**config.mk**
```make
export PLATFORM = asap7
export DESIGN_NAME = dmem_arbiter
export DESIGN_NICKNAME = d
export VERILOG_FILES = /design/src/rtl/dmem_arbiter_pkg.sv /design/src/rtl/access_timer.sv /design/src/rtl/dmem_arbiter.sv
export SDC_FILE = /design/constraint.sdc
export NUM_CORES = 1
export LEC_CHECK = 0
export BUFFER_PORTS_ARGS = -buffer_cell BUFx2_ASAP7_75t_R
export CORE_ASPECT_RATIO = 0.75
export CORE_MARGIN = 2
export CORE_UTILIZATION = 36
export CORNER = BC
export CTS_CLUSTER_SIZE = 30
export DETAILED_ROUTE_END_ITERATION = 12
export MAX_ROUTING_LAYER = M5
export PLACE_DENSITY = 0.7
export SYNTH_ARGS = -nofsm -noshare
export SYNTH_HDL_FRONTEND = slang
export SYNTH_SLANG_ARGS = --single-unit
```
**constraint.sdc**
```tcl
# times in ps, capacitances in fF
create_clock -name clock -period 330 [get_ports clock]
set_input_delay 0 -clock clock [delete_from_list [all_inputs] [get_ports clock]]
set_output_delay 0 -clock clock [all_outputs]
set_load 2 [all_outputs]
```
**src/rtl/dmem_arbiter_pkg.sv**
```systemverilog
// Shared types and defaults for the data-memory arbiter.
package dmem_arbiter_pkg;

  typedef enum logic {StIdle, StBusy} state_e;
  typedef enum logic {OwnCore, OwnExt} owner_e;

  localparam int unsigned DefMemLatency  = 1;
  localparam int unsigned DefStarveLimit = 4;

  // Bits needed to hold values 0..n.
  function automatic int unsigned cnt_width(input int unsigned n);
    return (n < 1) ? 1 : $clog2(n + 1);
  endfunction

endpackage

```
**src/rtl/access_timer.sv**
```systemverilog
// Loadable down-counter timing one multi-cycle memory access.
module access_timer #(
  parameter int unsigned Width = 2
) (
  input  logic             clock,
  input  logic             reset,
  input  logic             load,
  input  logic [Width-1:0] load_value,
  output logic             busy,
  output logic             last
);

  logic [Width-1:0] cnt_q;

  always_ff @(posedge clock or posedge reset) begin
    if (reset) begin
      cnt_q <= '0;
    end else if (load) begin
      cnt_q <= load_value;
    end else if (cnt_q != '0) begin
      cnt_q <= cnt_q - 1'b1;
    end
  end

  assign busy = (cnt_q != '0);
  assign last = (cnt_q == Width'(1));

endmodule

```
**src/rtl/dmem_arbiter.sv**
```systemverilog
// Shares a single-port data memory between the core load/store port and an external
// requester; core has priority, bounded by a starvation cap for the external side.
module dmem_arbiter
  import dmem_arbiter_pkg::*;
#(
  parameter int unsigned MEM_LATENCY  = DefMemLatency,
  parameter int unsigned STARVE_LIMIT = DefStarveLimit
) (
  input  logic        clock,
  input  logic        reset,
  input  logic        core_read,
  input  logic        core_write,
  input  logic [31:0] core_addr,
  input  logic [31:0] core_write_data,
  output logic [31:0] core_read_data,
  output logic        core_stall,
  input  logic        ext_req,
  input  logic        ext_we,
  input  logic [31:0] ext_addr,
  input  logic [31:0] ext_wdata,
  output logic        ext_gnt,
  output logic [31:0] ext_rdata,
  output logic        ext_rvalid,
  output logic        mem_read,
  output logic        mem_write,
  output logic [31:0] mem_addr,
  output logic [31:0] mem_write_data,
  input  logic [31:0] mem_read_data
);

  localparam int unsigned CntW    = cnt_width(MEM_LATENCY);
  localparam int unsigned StarveW = cnt_width(STARVE_LIMIT);
  localparam logic [CntW-1:0]    LoadValue   = CntW'(MEM_LATENCY - 1);
  localparam logic [StarveW-1:0] StarveMax   = StarveW'(STARVE_LIMIT);
  localparam bit                 SingleCycle = (MEM_LATENCY == 1);

  state_e               state_q;
  owner_e               owner_q;
  logic [StarveW-1:0]   starve_q;
  logic                 ext_we_q;
  logic [31:0]          ext_addr_q;
  logic [31:0]          ext_wdata_q;
  logic [31:0]          ext_rdata_q;
  logic                 ext_rvalid_q;

  logic                 timer_busy;
  logic                 timer_last;

  logic                 core_req;
  logic                 idle;
  logic                 grant_ext;
  logic                 grant_core;
  logic                 active;
  logic                 final_cycle;
  logic                 ext_read_done;
  owner_e               owner;
  logic                 sel_we;
  logic [31:0]          sel_addr;
  logic [31:0]          sel_wdata;

  access_timer #(
    .Width (CntW)
  ) u_timer (
    .clock      (clock),
    .reset      (reset),
    .load       ((grant_ext | grant_core) && !SingleCycle),
    .load_value (LoadValue),
    .busy       (timer_busy),
    .last       (timer_last)
  );

  always_comb begin
    core_req    = core_read | core_write;
    idle        = (state_q == StIdle);
    // Starvation cap overrides core priority; otherwise ext only gets a free slot.
    grant_ext   = !reset && idle && ext_req && (starve_q == StarveMax || !core_req);
    grant_core  = !reset && idle && core_req && !grant_ext;
    active      = !reset && (grant_ext || grant_core || timer_busy);
    owner       = idle ? (grant_ext ? OwnExt : OwnCore) : owner_q;
    final_cycle = idle ? SingleCycle : timer_last;

    // The grant cycle uses the live ext inputs; later cycles use the latched copies.
    sel_we    = idle ? ext_we    : ext_we_q;
    sel_addr  = idle ? ext_addr  : ext_addr_q;
    sel_wdata = idle ? ext_wdata : ext_wdata_q;

    mem_read       = 1'b0;
    mem_write      = 1'b0;
    mem_addr       = '0;
    mem_write_data = '0;
    if (active) begin
      if (owner == OwnCore) begin
        mem_write      = core_write;
        mem_read       = core_read & ~core_write;
        mem_addr       = core_addr;
        mem_write_data = core_write_data;
      end else begin
        mem_write      = sel_we;
        mem_read       = ~sel_we;
        mem_addr       = sel_addr;
        mem_write_data = sel_wdata;
      end
    end

    core_stall    = !reset && core_req && !(active && owner == OwnCore && final_cycle);
    ext_read_done = active && owner == OwnExt && final_cycle && !sel_we;
  end

  always_ff @(posedge clock or posedge reset) begin
    if (reset) begin
      state_q      <= StIdle;
      owner_q      <= OwnCore;
      starve_q     <= '0;
      ext_we_q     <= 1'b0;
      ext_addr_q   <= '0;
      ext_wdata_q  <= '0;
      ext_rdata_q  <= '0;
      ext_rvalid_q <= 1'b0;
    end else begin
      ext_rvalid_q <= ext_read_done;
      if (ext_read_done) begin
        ext_rdata_q <= mem_read_data;
      end
      if (grant_ext) begin
        ext_we_q    <= ext_we;
        ext_addr_q  <= ext_addr;
        ext_wdata_q <= ext_wdata;
      end
      if (grant_ext || grant_core) begin
        owner_q <= grant_ext ? OwnExt : OwnCore;
      end

      unique case (state_q)
        StIdle: if ((grant_ext || grant_core) && !SingleCycle) state_q <= StBusy;
        StBusy: if (timer_last) state_q <= StIdle;
      endcase

      if (grant_ext || !ext_req) begin
        starve_q <= '0;
      end else if (grant_core && starve_q != StarveMax) begin
        starve_q <= starve_q + StarveW'(1);
      end
    end
  end

  assign core_read_data = mem_read_data;
  assign ext_gnt        = grant_ext;
  assign ext_rdata      = ext_rdata_q;
  assign ext_rvalid     = ext_rvalid_q;

endmodule

```
==> implementation parameters, run 1 <==
Parameter                              Value

Run status
  Status    finished, final reports clean

Routing
  DRC viols    0
  Post-detailed-routing wire length    2000 um
  Detail-routed net length per standard cell    2.27 um
  Total number of vias    5,565
  Ratio of routed vias to standard cells    6.31
  Remaining antenna violation count    0
  M4 WL post-DR    299 um
  First drt pass iteration count    3
  1st-iter DRT viols    133
  Sum of routed wire segments on M2    672 um
  M3 wire length    813 um

Setup path
  Setup crit end kind    output pin
  Slack of the worst reg-to-reg path    110 ps
  Arrival time of data at the critical path endpoint    288 ps
  Reg-to-reg endpoint    ext_rdata[10]$_DFFE_PP0P_
  Cells on worst reg2reg path    5
  Critical path fanouts, max    67
  WP data required    330 ps
  Reg2reg start    starve_q[1]$_DFFE_PP0P_
  Crit path kind    reg2out
  Critical path startpoint category    flop

Timing
  Unrepaired setup endpoints after global routing    no
  Final clock period utilization by the worst path    0.872
  Pins Over Slew Limit    0
  Worst-case headroom to the max-slew limit    0.455
  Maximum clock skew at final layout    1.83 ps
  Final hold viol count    0
  Time the worst path needs with I/O delays and setup    288 ps
  Transition time of the tightest slew-check pin    174 ps
  Upper clock frequency limit    3.48 GHz
  Number of setup violations in the final report    0
  Total negative slack    0 ps

Place
  # port buffers    298
  Final weighted congestion in routability-driven placement    0.631
  Post-detailed-placement half-perimeter wirelength    1600 um
  Placed standard-cell area    69.2 sq um

Worst hold path
  Worst hold path stage count    5
  Class of the most critical hold timing path    in2reg
  Startpoint of the tightest hold check path    ext_req
  Worst hold path endpoint    starve_q[0]$_DFFE_PP0P_

Yosys
  Synthesized area per cell    0.113 sq um
  Summed instance area of the synthesized netlist    49.1 sq um
  Yosys reg bits    36
  Parity-gate share of the synthesized area counting xor and xnor cells    0
  Adder and majority cell fraction of the synthesized area    0
  Number of different library cells in the post-synthesis netlist    25
  Combinational family with the most area after synthesis    simple AND/OR/NAND/NOR gates
  Seq/Total Area, Yosys    0.278
  Area fraction in compound gates after synthesis    0.244
  Yosys warning count    1
  Number of cells produced by synthesis    433
  Share of synthesized cell area in and, or, nand and nor gates    0.325

Global route
  Total congestion overflow    0
  Pin count of the biggest net entering global routing    68
  GR Util All Layers    0.120
  Via count of the first global-routing pass    5,290
  Wire length of the first global-routing pass    2870 um

Pwr
  Leakage power figure    45.9 nW
  Clock Power Share    0.164
  Share of total power in sequential cells    0.342
  Largest vdd supply drop    2.66 mV
  Net switching power    0.000230 W
  Fraction of power consumed by combinational cells    0.494
  Fraction of power spent switching nets    0.361
  Power density over the cells    8220 mW/mm^2
  PnR Total Power    0.000637 W
  Int Power    0.000407 W

Clocking
  Level count of the clock H-tree    2
  Hold buffer count at CTS    104
  Buffers from clock root to sink, at most    2
  Post-CTS setup buffer count    0
  Clock-pin slew of the registers on the worst-case setup and hold paths    17 ps
  # resized after CTS    0
  Clock Sinks    36
  Buffer type at the clock tree root    BUFx4_ASAP7_75t_R
  Clock Latency Late Sink    41 ps
  Number of buffers added by the clock tree synthesis step    5
  Clock tree from TritonCTS    done

Layout
  Share of cells above drive strength 1    0.667
  Number of nets in the layout    975
  Post-route cell area    77.5 sq um
  Fill cells    706
  Antenna diode instance count    0
  Commonest cells after routing, fill and taps aside    BUFx2_ASAP7_75t_R (404), AND3x1_ASAP7_75t_R (67), AND2x2_ASAP7_75t_R (65)
  Layout overhead on the synthesized area    57.9%
  Most common cell after layout, fill and taps aside    BUFx2_ASAP7_75t_R

Job
  Number of max-capacitance violations reported    0

Floorplanning
  Std-Cell Core Area    130 sq um
  Die H    14.1 um
  Top-level port count    299
  Num rows    36
  Total Die Area    247 sq um
  Initial standard-cell utilization of the core    0.377
  Die X    17.5 um
[cell usage after synthesis]
library cell	number	area (sq um)
AND3x1_ASAP7_75t_R	67	5.86
AND2x2_ASAP7_75t_R	65	5.69
BUFx2_ASAP7_75t_R	52	3.79
AO21x2_ASAP7_75t_R	50	5.10
INVx1_ASAP7_75t_R	39	1.71
DFFASRHQNx1_ASAP7_75t_R	36	13.6
NOR2x1_ASAP7_75t_R	33	2.89
AOI22x1_ASAP7_75t_R	32	4.67
BUFx3_ASAP7_75t_R	17	1.49
AO21x1_ASAP7_75t_R	15	1.31
NAND2x1_ASAP7_75t_R	4	0.350
BUFx4f_ASAP7_75t_R	3	0.350
OA21x2_ASAP7_75t_R	3	0.306
OR3x1_ASAP7_75t_R	3	0.262
AOI211x1_ASAP7_75t_R	2	0.350
NAND2x2_ASAP7_75t_R	2	0.292
OR2x2_ASAP7_75t_R	2	0.175
AND2x4_ASAP7_75t_R	1	0.146
AND5x1_ASAP7_75t_R	1	0.117
AOI21x1_ASAP7_75t_R	1	0.117
INVx2_ASAP7_75t_R	1	0.0583
INVx4_ASAP7_75t_R	1	0.0875
OAI21x1_ASAP7_75t_R	1	0.117
OR2x6_ASAP7_75t_R	1	0.175
TIEHIx1_ASAP7_75t_R	1	0.0437
[power groups by stage]
stage,logic (W),clock network (W),registers [W]
detailed placement,0.000290,0,0.000221
global route,0.000331,0.000110,0.000220
floorplan,0.000173,0,0.000217
finish,0.000315,0.000104,0.000218
global placement,0.000288,0,0.000221
CTS,0.000316,0.000104,0.000218
[critical path, stage by stage, from the launching register on]
cell,delay (ps)
DFFASRHQNx1_ASAP7_75t_R,53
NAND2x1_ASAP7_75t_R,15
OAI21x1_ASAP7_75t_R,26
BUFx3_ASAP7_75t_R,44
AND3x1_ASAP7_75t_R,33
AO21x2_ASAP7_75t_R,13
BUFx2_ASAP7_75t_R,16
[how the worst max path moves through the flow]
stage | endpoint | start | cells past startpoint
after floorplan | ext_rdata[10]$_DFFE_PP0P_ | starve_q[0]$_DFFE_PP0P_ | 6
after detailed placement | mem_write | reset | 7
after global routing | mem_addr[19] | reset | 9
final | mem_addr[19] | starve_q[1]$_DFFE_PP0P_ | 6
after global placement | mem_write | reset | 7
after CTS | mem_write | reset | 9
[registers in the layout, indices dropped and copies added, names as in the netlist]
signal and flops:
ext_rdata 32, ext_rvalid 1, starve_q 3
[final cells by class]
class / instances / area (sq um) / area share
clock buffer: 7 / 0.656 / 0.00847
clock inverter: 1 / 0.102 / 0.00132
inverter: 41 / 1.85 / 0.0239
multi-input combinational: 283 / 27.9 / 0.360
sequential: 36 / 13.6 / 0.176
tap: 72 / 2.10 / 0.0271
tie: 36 / 1.57 / 0.0203
timing repair buffer: 406 / 29.7 / 0.383
[cell families after synthesis]
group	count (synthesis)
DFF	36
AOI/OAI and AO/OA	104
buffers and inverters	113
other	1
and+or+nand+nor	179
[through the flow]
step / setup slack, ps / std cells / hold slack [ps] / utilization
6_report: 42.2 / 882 / 3.60 / 0.595
3_5_place_dp: 87.6 / 770 / 18.3 / 0.531
3_3_place_gp: 88.2 / 770 / 18.0 / 0.531
5_1_grt: 40.4 / 882 / 4.92 / 0.595
4_1_cts: 62.7 / 882 / 3.41 / 0.595
2_1_floorplan: 156 / 468 / 4.14 / -
[layer usage]
metal / up-vias / GRT usage / share of wire
M1: 2111 / - / -
M5: 0 / 0.0539 / 0.11
M6: 0 / - / 0
M3: 511 / 0.167 / 0.41
M4: 154 / 0.0521 / 0.15
M7: - / - / 0
M2: 2789 / 0.183 / 0.34
Power figures use the tool's default switching activity.
==> run 2, diff against run 1 <==
--- a/constraint.sdc
+++ b/constraint.sdc
@@ -3,3 +3,3 @@
 set_input_delay 0 -clock clock [delete_from_list [all_inputs] [get_ports clock]]
 set_output_delay 0 -clock clock [all_outputs]
-set_load 2 [all_outputs]
+set_load 5 [all_outputs]
==> implementation parameters, run 2 (same netlist as run 1, synthesis figures left out) <==
Parameter                              Value

Run status
  Status    finished, final reports clean

Clocking
  Clock Sinks    36 (unchanged)
  Clock-pin slew of the registers on the worst-case setup and hold paths    19 ps (+2 ps)
  Clock Latency Late Sink    42 ps (about the same)
  Level count of the clock H-tree    2 (unchanged)
  Buffers from clock root to sink, at most    2 (unchanged)
  Number of buffers added by the clock tree synthesis step    5 (unchanged)
  Clock tree from TritonCTS    done
  Post-CTS setup buffer count    0 (unchanged)
  Buffer type at the clock tree root    BUFx4_ASAP7_75t_R

Place
  Post-detailed-placement half-perimeter wirelength    1600 um (-0.10%)
  Placed standard-cell area    69.3 sq um (+0.25%)
  # port buffers    298 (unchanged)
  Final weighted congestion in routability-driven placement    0.639 (+1.2%)

Floorplanning
  Num rows    36 (unchanged)
  Die H    14.1 um (unchanged)
  Total Die Area    247 sq um (unchanged)
  Die X    17.5 um (unchanged)
  Initial standard-cell utilization of the core    0.377 (unchanged)
  Std-Cell Core Area    130 sq um (unchanged)
  Top-level port count    299 (unchanged)

Setup path
  CP peak stage delay    53 ps (about the same)
  Arrival time of data at the critical path endpoint    283 ps (-5 ps)
  Slowest stage cell on the critical path    BUFx3_ASAP7_75t_R
  Critical Path, Cell by Cell    NAND2x1, OAI21x1, BUFx3, AND3x1, AO21x2, BUFx2
  Critical path fanouts, max    65 (-3.0%)
  WP data required    330 ps (about the same)
  Critical path startpoint category    flop
  Crit path kind    reg2out
  Setup crit end kind    output pin

Layout
  Number of nets in the layout    977 (+0.21%)
  Antenna diode instance count    0 (unchanged)
  Largest register FFs    32 (unchanged)
  Post-route cell area    77.8 sq um (+0.34%)
  Final Util    0.597 (+0.00202)
  Layout overhead on the synthesized area    58.4%
  Commonest cells after routing, fill and taps aside    BUFx2_ASAP7_75t_R (403), AND3x1_ASAP7_75t_R (67), AND2x2_ASAP7_75t_R (65)
  Share of cells above drive strength 1    0.667 (+0.000821)
  Fill cells    677 (-4.1%)
  Most common cell after layout, fill and taps aside    BUFx2_ASAP7_75t_R

Routing
  Total number of vias    5,522 (-0.77%)
  Ratio of routed vias to standard cells    6.25 (-1.0%)
  M4 WL post-DR    319 um (+6.7%)
  Remaining antenna violation count    0 (unchanged)
  Post-detailed-routing wire length    2070 um (+3.4%)
  Detail-routed net length per standard cell    2.34 um (+3.2%)
  M3 wire length    878 um (+8.0%)
  DRC viols    0 (unchanged)
  Sum of routed wire segments on M2    676 um (+0.60%)
  First drt pass iteration count    4 (+1)
  1st-iter DRT viols    144 (+8.3%)

Timing
  Worst Hold Margin    2.35 ps (-1.25 ps)
  Maximum clock skew at final layout    2.87 ps (+1.04 ps)
  Total negative slack    0 ps (unchanged)
  Final hold viol count    0 (unchanged)
  Upper clock frequency limit    3.54 GHz (+1.8%)
  Transition time of the tightest slew-check pin    158 ps (-16.0 ps)
  Unrepaired setup endpoints after global routing    no
  Worst-case headroom to the max-slew limit    0.505 (+0.0501)
  Number of setup violations in the final report    0 (unchanged)
  Time the worst path needs with I/O delays and setup    283 ps (-5.13 ps)
  Pins Over Slew Limit    0 (unchanged)
  Final clock period utilization by the worst path    0.856 (-0.0155)

Job
  Number of max-capacitance violations reported    0 (unchanged)

Pwr
  PnR Total Power    0.000719 W (+13%)
  Leakage power figure    46.2 nW (+0.55%)
  Largest vdd supply drop    3.06 mV (+15%)
  Power density over the cells    9250 mW/mm^2 (+12%)

Global route
  Wire length of the first global-routing pass    2970 um (+3.4%)
  Via count of the first global-routing pass    5,317 (+0.51%)
  Total congestion overflow    0 (unchanged)
  Pin count of the biggest net entering global routing    66 (-2.9%)
  GR Util All Layers    0.125 (+0.00442)

Worst hold path
  Class of the most critical hold timing path    in2reg
run 2: cell types whose count changed in the layout (fill, tap and decap cells not counted), sizes merged:
cell	previous run	this run
BUF	413	415
run 2: worst paths after layout:
path                                            from                   endpoint  slack [ps]  cells past startpoint
setup / recovery             starve_q[1]$_DFFE_PP0P_                mem_addr[1]          47                      6
hold / removal                               ext_req    starve_q[0]$_DFFE_PP0P_           2                      5
setup reg to reg             starve_q[0]$_DFFE_PP0P_  ext_rdata[25]$_DFFE_PP0P_          89                      6
hold reg to reg            ext_rdata[19]$_DFFE_PP0P_  ext_rdata[19]$_DFFE_PP0P_          39                      1
max in group asynchronous                      reset  ext_rdata[21]$_DFFE_PP0P_         299                      4
min in group asynchronous                      reset    starve_q[0]$_DFFE_PP0P_           6                      4
run 2: timing repair:
item	in CTS	in global routing
resized for setup	0	0
hold buffers	104	0
hold endpoints to repair	71	0
run 2: critical path, delay by kind of cell, from the launching register on:
| family | cells | cell delay [ps] |
|---|---|---|
| simple gates | 2 | 45 |
| compound gates | 2 | 42 |
| flops | 1 | 52 |
| buf+inv | 2 | 72 |
run 2: per-stage QoR:
stage	std cells	worst slack, ps
after floorplan	468	156
after global placement	772	104
after detailed placement	772	100
after CTS	884	59.1
after global routing	884	39.8
final	884	47.4
run 2: metal layers:
| layer | part of all wire | global-route usage |
|---|---|---|
| M2 | 0.33 | 0.180 |
| M3 | 0.42 | 0.180 |
| M4 | 0.15 | 0.0646 |
| M5 | 0.093 | 0.0471 |
| M6 | 0 | - |
| M7 | 0 | - |
run 2: final cells by class:
| cell class | instances | area (sq um) | area share |
|---|---|---|---|
| Tie cell | 36 | 1.57 | 0.0202 |
| Multi-Input combinational cell | 283 | 27.9 | 0.359 |
| Timing Repair Buffer | 408 | 29.8 | 0.384 |
| Sequential cell | 36 | 13.6 | 0.175 |
| Inverter | 41 | 1.85 | 0.0238 |
| Clock inverter | 1 | 0.0875 | 0.00112 |
| Tap cell | 72 | 2.10 | 0.0270 |
| Clock buffer | 7 | 0.758 | 0.00975 |
run 2: power breakdown:
group / internal (W) / switching [W]
logic: 0.000172 / 0.000215
registers: 0.000190 / 0.0000269
clock network: 0.0000557 / 0.0000591
